**src/rtl/seg7_reader.sv**
```systemverilog
// seg7_reader: recovers BCD digits from a multiplexed active-low
// 7-segment bus and emits one packed HH:MM word per complete frame.
module seg7_reader #(
  parameter int STABLE = 4
) (
  input  logic        CLK,
  input  logic        RST,
  input  logic [6:0]  nSEG,
  input  logic [3:0]  nDIG,
  input  logic        CLR,
  output logic [15:0] DOUT,
  output logic [3:0]  BLANK,
  output logic        VALID,
  output logic        ERR
);

  localparam logic [1:0] WAIT0 = 2'd0;
  localparam logic [1:0] SCAN  = 2'd1;
  localparam logic [1:0] DONE  = 2'd2;
  localparam logic [7:0] STB   = 8'(STABLE);

  logic [6:0]  segS1, segS2, segP;
  logic [3:0]  digS1, digS2, digP;
  logic [7:0]  cnt, cntNxt;
  logic        used, usedNxt;
  logic        idle, multi, oneHot, change, accept;
  logic [3:0]  code, selBit, newMask;
  logic        isBlank, isValid;
  logic [1:0]  idx;
  logic [1:0]  state;
  logic [3:0]  mask;
  logic [15:0] shadow;
  logic [3:0]  shBlank;

  always_ff @(posedge CLK or posedge RST) begin
    if (RST) begin
      segS1 <= '1;
      segS2 <= '1;
      digS1 <= '1;
      digS2 <= '1;
    end else begin
      segS1 <= nSEG;
      segS2 <= segS1;
      digS1 <= nDIG;
      digS2 <= digS1;
    end
  end

  assign idle   = &digS2;
  assign multi  = !idle && (((~digS2) & ((~digS2) - 4'd1)) != 4'd0);
  assign oneHot = !idle && !multi;
  assign change = {digS2, segS2} != {digP, segP};

  always_comb begin
    cntNxt  = cnt;
    usedNxt = used;
    if (!oneHot) begin
      cntNxt  = 8'd0;
      usedNxt = 1'b0;
    end else if (change) begin
      cntNxt  = 8'd1;
      usedNxt = 1'b0;
    end else if (cnt < STB) begin
      cntNxt = cnt + 8'd1;
    end
  end

  assign accept = oneHot && (cntNxt == STB) && !usedNxt;

  always_comb begin
    idx = 2'd0;
    if (oneHot) begin
      unique case (1'b1)
        !digS2[0]: idx = 2'd0;
        !digS2[1]: idx = 2'd1;
        !digS2[2]: idx = 2'd2;
        !digS2[3]: idx = 2'd3;
        default:   idx = 2'd0;
      endcase
    end
  end

  always_comb begin
    code    = 4'd0;
    isBlank = 1'b0;
    isValid = 1'b1;
    case (segS2)
      7'b1000000: code = 4'd0;
      7'b1111001: code = 4'd1;
      7'b0100100: code = 4'd2;
      7'b0110000: code = 4'd3;
      7'b0011001: code = 4'd4;
      7'b0010010: code = 4'd5;
      7'b0000010: code = 4'd6;
      7'b1011000: code = 4'd7;
      7'b0000000: code = 4'd8;
      7'b0010000: code = 4'd9;
      7'b1111111: isBlank = 1'b1;
      default:    isValid = 1'b0;
    endcase
  end

  assign selBit  = 4'b0001 << idx;
  assign newMask = mask | selBit;

  always_ff @(posedge CLK or posedge RST) begin
    if (RST) begin
      digP    <= '1;
      segP    <= '1;
      cnt     <= '0;
      used    <= 1'b0;
      state   <= WAIT0;
      mask    <= '0;
      shadow  <= '0;
      shBlank <= '0;
      DOUT    <= '0;
      BLANK   <= '0;
      VALID   <= 1'b0;
      ERR     <= 1'b0;
    end else begin
      digP  <= digS2;
      segP  <= segS2;
      cnt   <= cntNxt;
      used  <= usedNxt | accept;
      VALID <= 1'b0;
      if (multi || (accept && !isValid)) ERR <= 1'b1;
      else if (CLR)                      ERR <= 1'b0;
      // Write the shadow only where the frame FSM is listening
      if (accept && isValid &&
          ((state == SCAN) || (state == WAIT0 && idx == 2'd0))) begin
        shadow[{idx, 2'b00} +: 4] <= isBlank ? 4'd0 : code;
        shBlank[idx]              <= isBlank;
      end
      case (state)
        WAIT0: begin
          if (accept && isValid && idx == 2'd0) begin
            mask  <= 4'b0001;
            state <= SCAN;
          end
        end
        SCAN: begin
          if (accept && isValid) begin
            if (idx == 2'd0) begin
              mask <= 4'b0001;
            end else begin
              mask <= newMask;
              if (newMask == 4'b1111) state <= DONE;
            end
          end
        end
        DONE: begin
          DOUT  <= shadow;
          BLANK <= shBlank;
          VALID <= 1'b1;
          mask  <= '0;
          state <= WAIT0;
        end
        default: state <= WAIT0;
      endcase
    end
  end

endmodule

```
**config.mk**
```make
export PLATFORM = ihp-sg13g2
export DESIGN_NAME = seg7_reader
export DESIGN_NICKNAME = d
export VERILOG_FILES = /design/src/rtl/seg7_reader.sv
export SDC_FILE = /design/constraint.sdc
export NUM_CORES = 1
export LEC_CHECK = 0
export BUFFER_PORTS_ARGS = -buffer_cell sg13g2_buf_2
export CAP_MARGIN = 25
export CORE_AREA = 20 20 133 136
export DETAILED_ROUTE_END_ITERATION = 12
export DIE_AREA = 0 0 153 156
export GPL_ROUTABILITY_DRIVEN = 0
export GPL_TIMING_DRIVEN = 0
export PLACE_DENSITY = 0.77
export SKIP_CTS_REPAIR_TIMING = 1
export SYNTH_ARGS = -nofsm -noshare
export SYNTH_HDL_FRONTEND = slang
export SYNTH_SLANG_ARGS = --single-unit
export TNS_END_PERCENT = 5
```
**constraint.sdc**
```tcl
create_clock -name CLK -period 2.9 [get_ports CLK]
set_input_delay 0.145 -clock CLK [delete_from_list [all_inputs] [get_ports CLK]]
set_output_delay 0.145 -clock CLK [all_outputs]
set_load 0.05 [all_outputs]
```
==> flow_metrics.env, run 1 <==
export IMPL_fp_dieW_um=153
export IMPL_n_antenna_cell=0
export IMPL_highest_layer="Metal4"
export IMPL_worstMarginPinSlew_ns=0.459
export IMPL_cpPeakStageDelay_ns=0.40
export IMPL_final_layout_size_suffix_gt1_frac=0.191
export IMPL_final_util=0.647
export IMPL_r2r_setup_slack_ns=0.82
export IMPL_fin_crit_sh=0.716
export IMPL_cts_root_buf="buf_4"
export IMPL_max_slew_margin_rel=0.817
export IMPL_well_tap_count=0
export IMPL_dieArea_um2=23900
export IMPL_antenna_found_initial=0
export IMPL_multi_input_area_um2=2150
export IMPL_fill_cells=568
export IMPL_rsz0062_at_grt="false"
export IMPL_wl_um=9460
export IMPL_ios=36
export IMPL_clkSinkCount=90
export IMPL_drtAntennaViolNets=0
export IMPL_finalSetupViolations=0
export IMPL_syn_to_final_growth_pct=16.1
export IMPL_rows=29
export IMPL_grt_pass1_wl_um=15200
export IMPL_metal2_length_um=5110
export IMPL_final_instance_count_excl_fill=388
export IMPL_max_clock_path_buffers=2
export IMPL_core_area_um2=12400
export IMPL_start_util=0.558
export IMPL_wl_metal3_um=4260
export IMPL_grt_ovfl_total=0
export IMPL_drv_fanout=1
export IMPL_skew_ns=0.00371
export IMPL_path_cells="buf_1 -> and2_2 -> buf_8 -> nand2_2 -> o21ai_1 -> nor4_2 -> buf_8 -> buf_1 -> nor4_2 -> mux2_1"
export IMPL_drt_iter0_drc=96
export IMPL_grt_max_degree=17
export IMPL_ys_types=36
export IMPL_ys_seq_area_frac=0.639
export IMPL_wl_metal4_um=98
export IMPL_irDropWorstVdd_mv=5.07
export IMPL_syn_area_per_cell_um2=23.5
export IMPL_max_freq_mhz=481
export IMPL_dr_pass1_iters=4
export IMPL_grt_pass1_vias=2423
export IMPL_htreeDepth=4
export IMPL_status="finished with violations"
export IMPL_ys_seq_elements=90
export IMPL_cp_required_ns=3.12
export IMPL_synth_cells=293
export IMPL_min_path_type="input port to flip-flop"
export IMPL_violations="fanout limit"
export IMPL_cp_num_buf_inv=4
export IMPL_cts_buffers=17
export IMPL_fin_crit_ns=2.08
export IMPL_portBuffers=35
export IMPL_slowest_stage="nor4_2"
export IMPL_startpoint_type="flip-flop"
export IMPL_maxCapViolations=0
export IMPL_cts_tree="done"
export IMPL_power_density_nw_per_um2=313
export IMPL_tns_ns=0
export IMPL_synth_area_um2=6890
export IMPL_clk_pin_slew_ns=0.03
export IMPL_vias_per_cell=5.95
export IMPL_dp_hpwl_um=7080
export IMPL_num_vias=2310
export IMPL_dp_cells=354
export IMPL_yosysWarnings=1
export IMPL_dieHeight_um=156
export IMPL_synthFlopType="dfrbpq_1"
export IMPL_regArea_um2=4410
export IMPL_worst_setup_path_type="flip-flop to flip-flop"
export IMPL_wl_per_cell_um=24.4
export IMPL_crit_family="simple AND/OR/NAND/NOR gates"
export IMPL_insertion_delay_ns=0.34
export IMPL_final_nets=398
export IMPL_p_leak_nw=330
export IMPL_hold_violations=0
export IMPL_slew_violations=0
export IMPL_synth_nets=307
export IMPL_track_usage=0.0565
export IMPL_end_kind="flip-flop"
export IMPL_cp_arrival_ns=2.30
export IMPL_cp_max_fo=8
export IMPL_drcViolationCount=0
-- area by class of cell --
type / count / share of cell area
inverters: 19 / 0.0129
clock inverters: 6 / 0.00408
repair buffers: 72 / 0.0857
multi-input cells: 172 / 0.269
clock buffers: 17 / 0.0490
plain buffers: 12 / 0.0288
flip-flops and latches: 90 / 0.551
-- logic make-up (layout without fill, tap and decap cells) --
kind of cell | Yosys count | in the layout | synth area share
AND/OR/NAND/NOR | 92 | 92 | 0.137
flip-flops | 90 | 90 | 0.639
multiplexers | 40 | 40 | 0.106
buffers and inverters | 31 | 126 | 0.0484
AO/OA/AOI/OAI | 23 | 23 | 0.0331
XOR/XNOR | 17 | 17 | 0.0358
-- worst paths after layout --
check | from | endpoint | depth (start not counted)
worst max-delay path | segS2[5]$_DFF_PP1_ | shadow[5]$_DFFE_PP0P_ | 10
worst max register to register | segS2[5]$_DFF_PP1_ | shadow[5]$_DFFE_PP0P_ | 10
worst min register to register | segS1[1]$_DFF_PP1_ | segS2[1]$_DFF_PP1_ | 0
max in group asynchronous | RST | segS1[6]$_DFF_PP1_ | 6
min in group asynchronous | RST | cnt[1]$_DFF_PP0_ | 3
worst min-delay path | CLR | ERR$_DFFE_PP0P_ | 4
-- registers in the layout (all words and copies together) (netlist names) --
name     cells
BLANK        4
DOUT        16
ERR          1
VALID        1
cnt          8
digP         4
digS1        4
digS2        4
mask         4
segP         7
segS1        7
segS2        7
shBlank      4
shadow      16
state        2
used         1
-- cell usage after synthesis, types with 4 or more instances --
library cell  count  share of area
dfrbpq_1         90           0.64
nor4_2            4          0.013
nand3b_1          4         0.0074
nand4_1           7          0.011
nand2_1           9         0.0095
o21ai_1          12          0.016
buf_8             6          0.021
a22oi_1           7          0.011
and2_1           15          0.020
nor2b_1           8          0.011
buf_1             4         0.0042
nor2_1            9         0.0095
nor3_1            6         0.0079
inv_1            19          0.015
nor4_1            4         0.0063
nand2b_1          5         0.0066
xnor2_1          14          0.029
mux2_1           38           0.10
nand3_1           8          0.011
-- per-layer routing --
| layer | GRT usage | vias to the layer above |
|---|---|---|
| Metal5 | 0 | - |
| Metal4 | 0 | 0 |
| Metal3 | 0.0922 | 22 |
| Metal2 | 0.140 | 1017 |
| Metal1 | - | 1271 |
-- layout by cell type (no fill, tap or decap), types with 3 or more instances in the layout --
cell type      instances
nor2_1                 9
buf_1                 30
and2_1                15
nor4_1                 4
o21ai_1               12
xnor2_1               14
nand3_1                8
nor4_2                 4
nor2b_1                8
dlygate4sd3_1         11
a22oi_1                7
dfrbpq_1              90
buf_2                 35
buf_8                 22
inv_1                 25
nand3b_1               4
nor3_1                 6
nand2b_1               5
nand2_1                9
mux2_1                38
nand4_1                7
xor2_1                 3
-- worst register-to-register path: stages, from the launching register on --
cell      delay [ns]
dfrbpq_1        0.18
buf_1           0.17
and2_2          0.16
buf_8           0.08
nand2_2         0.04
o21ai_1         0.27
nor4_2          0.17
buf_8           0.11
buf_1           0.14
nor4_2          0.40
mux2_1          0.24
-- power breakdown --
part / total [mW] / switching [mW] / internal (mW)
clock network: 0.720 / 0.297 / 0.422
logic: 0.0942 / 0.0493 / 0.0449
registers: 1.69 / 0.00907 / 1.69
-- stage by stage --
| stage | hold slack, ns | setup WS [ns] | cell area (µm²) | power (mW) |
|---|---|---|---|---|
| finish | 0.0511 | 0.823 | 8010 | 2.51 |
| global route | 0.0494 | 0.677 | 8010 | 2.57 |
| CTS | -0.101 | 0.804 | 7830 | 2.52 |
| detailed placement | 0.184 | 0.821 | 7400 | 1.80 |
| global placement | 0.184 | 0.451 | 7210 | 1.79 |
| floorplan | 0.184 | 0.992 | 6890 | 1.77 |
Power figures use the tool's default switching activity.
==> run 2: changes to the inputs <==
Clock period 2.9 ns to 2.1 ns, I/O delays scaled along.
==> flow_metrics.env, run 2 (synthesis gave the netlist of run 1 again) <==
export IMPL_track_usage=0.0565
export IMPL_cp_arrival_ns=2.20
export IMPL_syn_to_final_growth_pct=16.5
export IMPL_clkSinkCount=90
export IMPL_final_util=0.650
export IMPL_holdWs_ns=0.0116
export IMPL_finalInstanceArea_um2=8030
export IMPL_clk_pin_slew_ns=0.03
export IMPL_finalSetupViolations=0
export IMPL_end_kind="flip-flop"
export IMPL_num_vias=2299
export IMPL_final_nets=399
export IMPL_status="finished with violations"
export IMPL_irDropWorstVdd_mv=7.00
export IMPL_grt_ovfl_total=0
export IMPL_hold_violations=0
export IMPL_min_path_type="input port to flip-flop"
export IMPL_cp_required_ns=2.32
export IMPL_drt_iter0_drc=115
export IMPL_cts_tree="done"
export IMPL_slowest_stage="nor4_2"
export IMPL_place_area_um2=7400
export IMPL_cts_root_buf="buf_4"
export IMPL_worstMarginPinSlew_ns=0.418
export IMPL_grt_pass1_wl_um=15200
export IMPL_antenna_found_initial=0
export IMPL_dieArea_um2=23900
export IMPL_slew_violations=0
export IMPL_drcViolationCount=0
export IMPL_crit_family="simple AND/OR/NAND/NOR gates"
export IMPL_metal2_length_um=4990
export IMPL_rows=29
export IMPL_htreeDepth=4
export IMPL_most_common_layout_cells="dfrbpq_1 (90), mux2_1 (38), buf_2 (38)"
export IMPL_worst_setup_path_type="flip-flop to flip-flop"
export IMPL_dieHeight_um=156
export IMPL_wl_metal4_um=217
export IMPL_max_freq_mhz=505
export IMPL_ios=36
export IMPL_fin_crit_sh=0.944
export IMPL_final_common_cell="dfrbpq_1"
export IMPL_fill_cells=568
export IMPL_grt_pass1_vias=2423
export IMPL_path_cells="buf_8 -> buf_1 -> nor2b_1 -> a22oi_1 -> o21ai_1 -> nor4_2 -> buf_8 -> buf_2 -> nor4_2 -> mux2_1"
export IMPL_violations="fanout limit"
export IMPL_cp_num_buf_inv=4
export IMPL_max_clock_path_buffers=2
export IMPL_drv_fanout=1
export IMPL_core_area_um2=12400
export IMPL_place_ws_ns=0.0209
export IMPL_vias_per_cell=5.91
export IMPL_final_layout_size_suffix_gt1_frac=0.201
export IMPL_drtAntennaViolNets=0
export IMPL_dp_cells=354
export IMPL_top_regs="DOUT x16, shadow x16, cnt x8"
export IMPL_p_leak_nw=328
export IMPL_wl_per_cell_um=24.3
export IMPL_final_instance_count_excl_fill=389
export IMPL_startpoint_type="flip-flop"
export IMPL_maxCapViolations=0
export IMPL_dp_hpwl_um=7080
export IMPL_max_slew_margin_rel=0.833
export IMPL_worst_slack_ns=0.118
export IMPL_wl_um=9460
export IMPL_start_util=0.558
export IMPL_skew_ns=0.00324
export IMPL_power_density_nw_per_um2=431
export IMPL_rsz0062_at_grt="true"
export IMPL_wl_metal3_um=4250
export IMPL_cts_buffers=17
export IMPL_insertion_delay_ns=0.34
export IMPL_well_tap_count=0
export IMPL_fin_crit_ns=1.98
export IMPL_cp_max_fo=8
export IMPL_dr_pass1_iters=4
export IMPL_grt_max_degree=17
export IMPL_n_antenna_cell=0
export IMPL_r2r_setup_slack_ns=0.12
export IMPL_fp_dieW_um=153
export IMPL_cpPeakStageDelay_ns=0.34
export IMPL_portBuffers=35
[run 2: stage by stage]
stage | power [mW] | TNS, ns
final | 3.46 | 0
after detailed placement | 2.48 | 0
after global placement | 2.48 | -25.30
after CTS | 3.47 | 0
after floorplan | 2.45 | 0
after global routing | 3.55 | -0.00118
[run 2: worst paths after layout]
check | from | to | cells after the start
min in group asynchronous | RST | cnt[1]$_DFF_PP0_ | 3
max in group asynchronous | RST | segS1[6]$_DFF_PP1_ | 6
worst max register to register | segS2[4]$_DFF_PP1_ | shadow[5]$_DFFE_PP0P_ | 10
worst max-delay path | segS2[4]$_DFF_PP1_ | shadow[5]$_DFFE_PP0P_ | 10
worst min register to register | segS1[1]$_DFF_PP1_ | segS2[1]$_DFF_PP1_ | 0
worst min-delay path | CLR | ERR$_DFFE_PP0P_ | 4
[run 2: cell type report]
class                           instances  area, µm²  area share
Buffer                                 12        230      0.0287
Sequential cell                        90       4410       0.549
Multi-Input combinational cell        172       2150       0.268
Clock inverter                          6       32.7     0.00407
Timing Repair Buffer                   73        715      0.0890
Clock buffer                           17        392      0.0488
Inverter                               19        103      0.0129
[run 2: worst register-to-register path, stage delays in order, from the launching register on]
cell and delay [ns]:
dfrbpq_1 0.19, buf_8 0.08, buf_1 0.13, nor2b_1 0.11
a22oi_1 0.09, o21ai_1 0.29, nor4_2 0.16, buf_8 0.11
buf_2 0.11, nor4_2 0.34, mux2_1 0.24
[run 2: where the power goes]
group	switching, mW	internal (mW)
sequential	0.0126	2.33
clock	0.409	0.583
combinational	0.0679	0.0626
total	0.490	2.97
[run 2: per-layer routing]
metal   vias to the layer above  track usage  share of wire
Metal5                        -            0              0
Metal2                     1001        0.140           0.53
Metal4                        0            0          0.023
Metal3                       27       0.0922           0.45
Metal1                     1271            -              -
==> run 3: changes to the inputs <==
Settings changed: CORE_AREA 20 20 133 136 to 20 20 131 134, DIE_AREA 0 0 153 156 to 0 0 151 154, PLACE_DENSITY 0.77 to 0.8.
==> flow_metrics.env, run 3 (synthesis gave the netlist of run 1 again) <==
export IMPL_max_clock_path_buffers=2
export IMPL_cts_tree="done"
export IMPL_fin_crit_sh=0.931
export IMPL_slowest_stage="nor4_2"
export IMPL_insertion_delay_ns=0.33
export IMPL_startpoint="segS2[0]$_DFF_PP1_"
export IMPL_drt_iter0_drc=159
export IMPL_ios=36
export IMPL_power_mw=3.46
export IMPL_well_tap_count=0
export IMPL_dieArea_um2=23300
export IMPL_most_common_layout_cells="dfrbpq_1 (90), mux2_1 (38), buf_2 (35)"
export IMPL_cpPeakStageDelay_ns=0.33
export IMPL_grt_max_degree=17
export IMPL_startpoint_type="flip-flop"
export IMPL_core_area_um2=12100
export IMPL_r2r_start="segS2[0]$_DFF_PP1_"
export IMPL_track_usage=0.0593
export IMPL_hold_violations=0
export IMPL_maxCapViolations=0
export IMPL_violations="fanout limit"
export IMPL_cp_arrival_ns=2.17
export IMPL_place_ws_ns=0.117
export IMPL_portBuffers=35
export IMPL_grt_pass1_wl_um=15300
export IMPL_status="finished with violations"
export IMPL_fp_dieW_um=151
export IMPL_final_instance_count_excl_fill=388
export IMPL_dp_cells=353
export IMPL_cpMostUsedCell="nand4_1"
export IMPL_start_util=0.570
export IMPL_holdWs_ns=0.0263
export IMPL_endpoint="shBlank[2]$_DFFE_PP0P_"
export IMPL_end_kind="flip-flop"
export IMPL_wl_um=9640
export IMPL_fin_crit_ns=1.95
export IMPL_dr_pass1_iters=4
export IMPL_dp_hpwl_um=7110
export IMPL_worst_setup_path_type="flip-flop to flip-flop"
export IMPL_dieHeight_um=154
export IMPL_max_freq_mhz=512
export IMPL_cts_buffers=17
export IMPL_reg2regPathDepth=9
export IMPL_vias_per_cell=6.10
export IMPL_crit_family="simple AND/OR/NAND/NOR gates"
export IMPL_min_path_type="input port to flip-flop"
export IMPL_worst_slack_ns=0.146
export IMPL_cp_required_ns=2.31
export IMPL_drtAntennaViolNets=0
export IMPL_worstMarginPinSlew_ns=0.410
export IMPL_final_layout_size_suffix_gt1_frac=0.193
export IMPL_num_vias=2365
export IMPL_skew_ns=0.00469
export IMPL_wl_per_cell_um=24.8
export IMPL_path_cells="buf_16 -> buf_1 -> xnor2_1 -> nand4_1 -> nor3_2 -> nand4_1 -> buf_4 -> nor4_2 -> mux2_1"
export IMPL_drv_fanout=1
export IMPL_cts_root_buf="buf_4"
export IMPL_max_slew_margin_rel=0.837
export IMPL_finalSetupViolations=0
export IMPL_cp_depth=9
export IMPL_rsz0062_at_grt="false"
export IMPL_slew_violations=0
export IMPL_final_common_cell="dfrbpq_1"
export IMPL_clk_pin_slew_ns=0.03
export IMPL_tns_ns=0
export IMPL_r2r_setup_slack_ns=0.15
export IMPL_grt_ovfl_total=0
export IMPL_cp_max_fo=8
export IMPL_p_leak_nw=319
export IMPL_syn_to_final_growth_pct=16.3
export IMPL_grt_pass1_vias=2391
export IMPL_antenna_found_initial=0
export IMPL_irDropWorstVdd_mv=4.23
export IMPL_rows=29
export IMPL_drcViolationCount=0
export IMPL_clkSinkCount=90
export IMPL_cp_num_buf_inv=3
export IMPL_power_density_nw_per_um2=432
export IMPL_final_nets=398
export IMPL_n_antenna_cell=0
export IMPL_top_regs="DOUT x16, shadow x16, cnt x8"
export IMPL_htreeDepth=4
export IMPL_worst_r2r_endpoint="shBlank[2]$_DFFE_PP0P_"
[run 3: cell types whose count changed in the layout (fill, tap and decap cells not counted)]
cell   previous run  this run
buf_1            27        29
buf_2            38        35
[run 3: worst reg2reg max path, stage by stage, from the launching register on]
cell	delay, ns
dfrbpq_1	0.22
buf_16	0.09
buf_1	0.16
xnor2_1	0.14
nand4_1	0.17
nor3_2	0.17
nand4_1	0.18
buf_4	0.14
nor4_2	0.33
mux2_1	0.24
[run 3: routing by layer]
layer   wire [µm]  vias to the layer above  GRT usage
Metal1          -                     1269          -
Metal5          0                        -          0
Metal4        202                        0          0
Metal2       5380                     1055      0.148
Metal3       4060                       41     0.0939
[run 3: metrics by stage]
step,cell area (µm²),util
floorplan,6890,-
global placement,7210,0.596
detailed placement,7390,0.611
CTS,7820,0.646
global route,8020,0.663
finish,8020,0.663
[run 3: how the worst min path moves through the flow]
stage	start	to	slack, ns	depth (start not counted)
4_1_cts	nDIG[3]	digS1[3]$_DFF_PP1_	-0.14	2
2_1_floorplan	nDIG[0]	digS1[0]$_DFF_PP1_	0.16	1
3_3_place_gp	digS1[0]$_DFF_PP1_	digS2[0]$_DFF_PP1_	0.18	0
3_5_place_dp	digS1[2]$_DFF_PP1_	digS2[2]$_DFF_PP1_	0.18	0
5_1_grt	CLR	ERR$_DFFE_PP0P_	0.02	4
6_report	CLR	ERR$_DFFE_PP0P_	0.03	4
[run 3: layout make-up]
type	count	area (µm²)
buffer	12	230
clock buffer	17	392
clock inverter	6	32.7
fill	521	4080
inverter	19	103
multi-input combinational	172	2150
sequential	90	4410
timing repair buffer	72	702
[run 3: power breakdown]
part | internal, mW | switching, mW
Combinational | 0.0617 | 0.0681
Sequential | 2.33 | 0.0121
Clock | 0.582 | 0.410
Total | 2.97 | 0.490
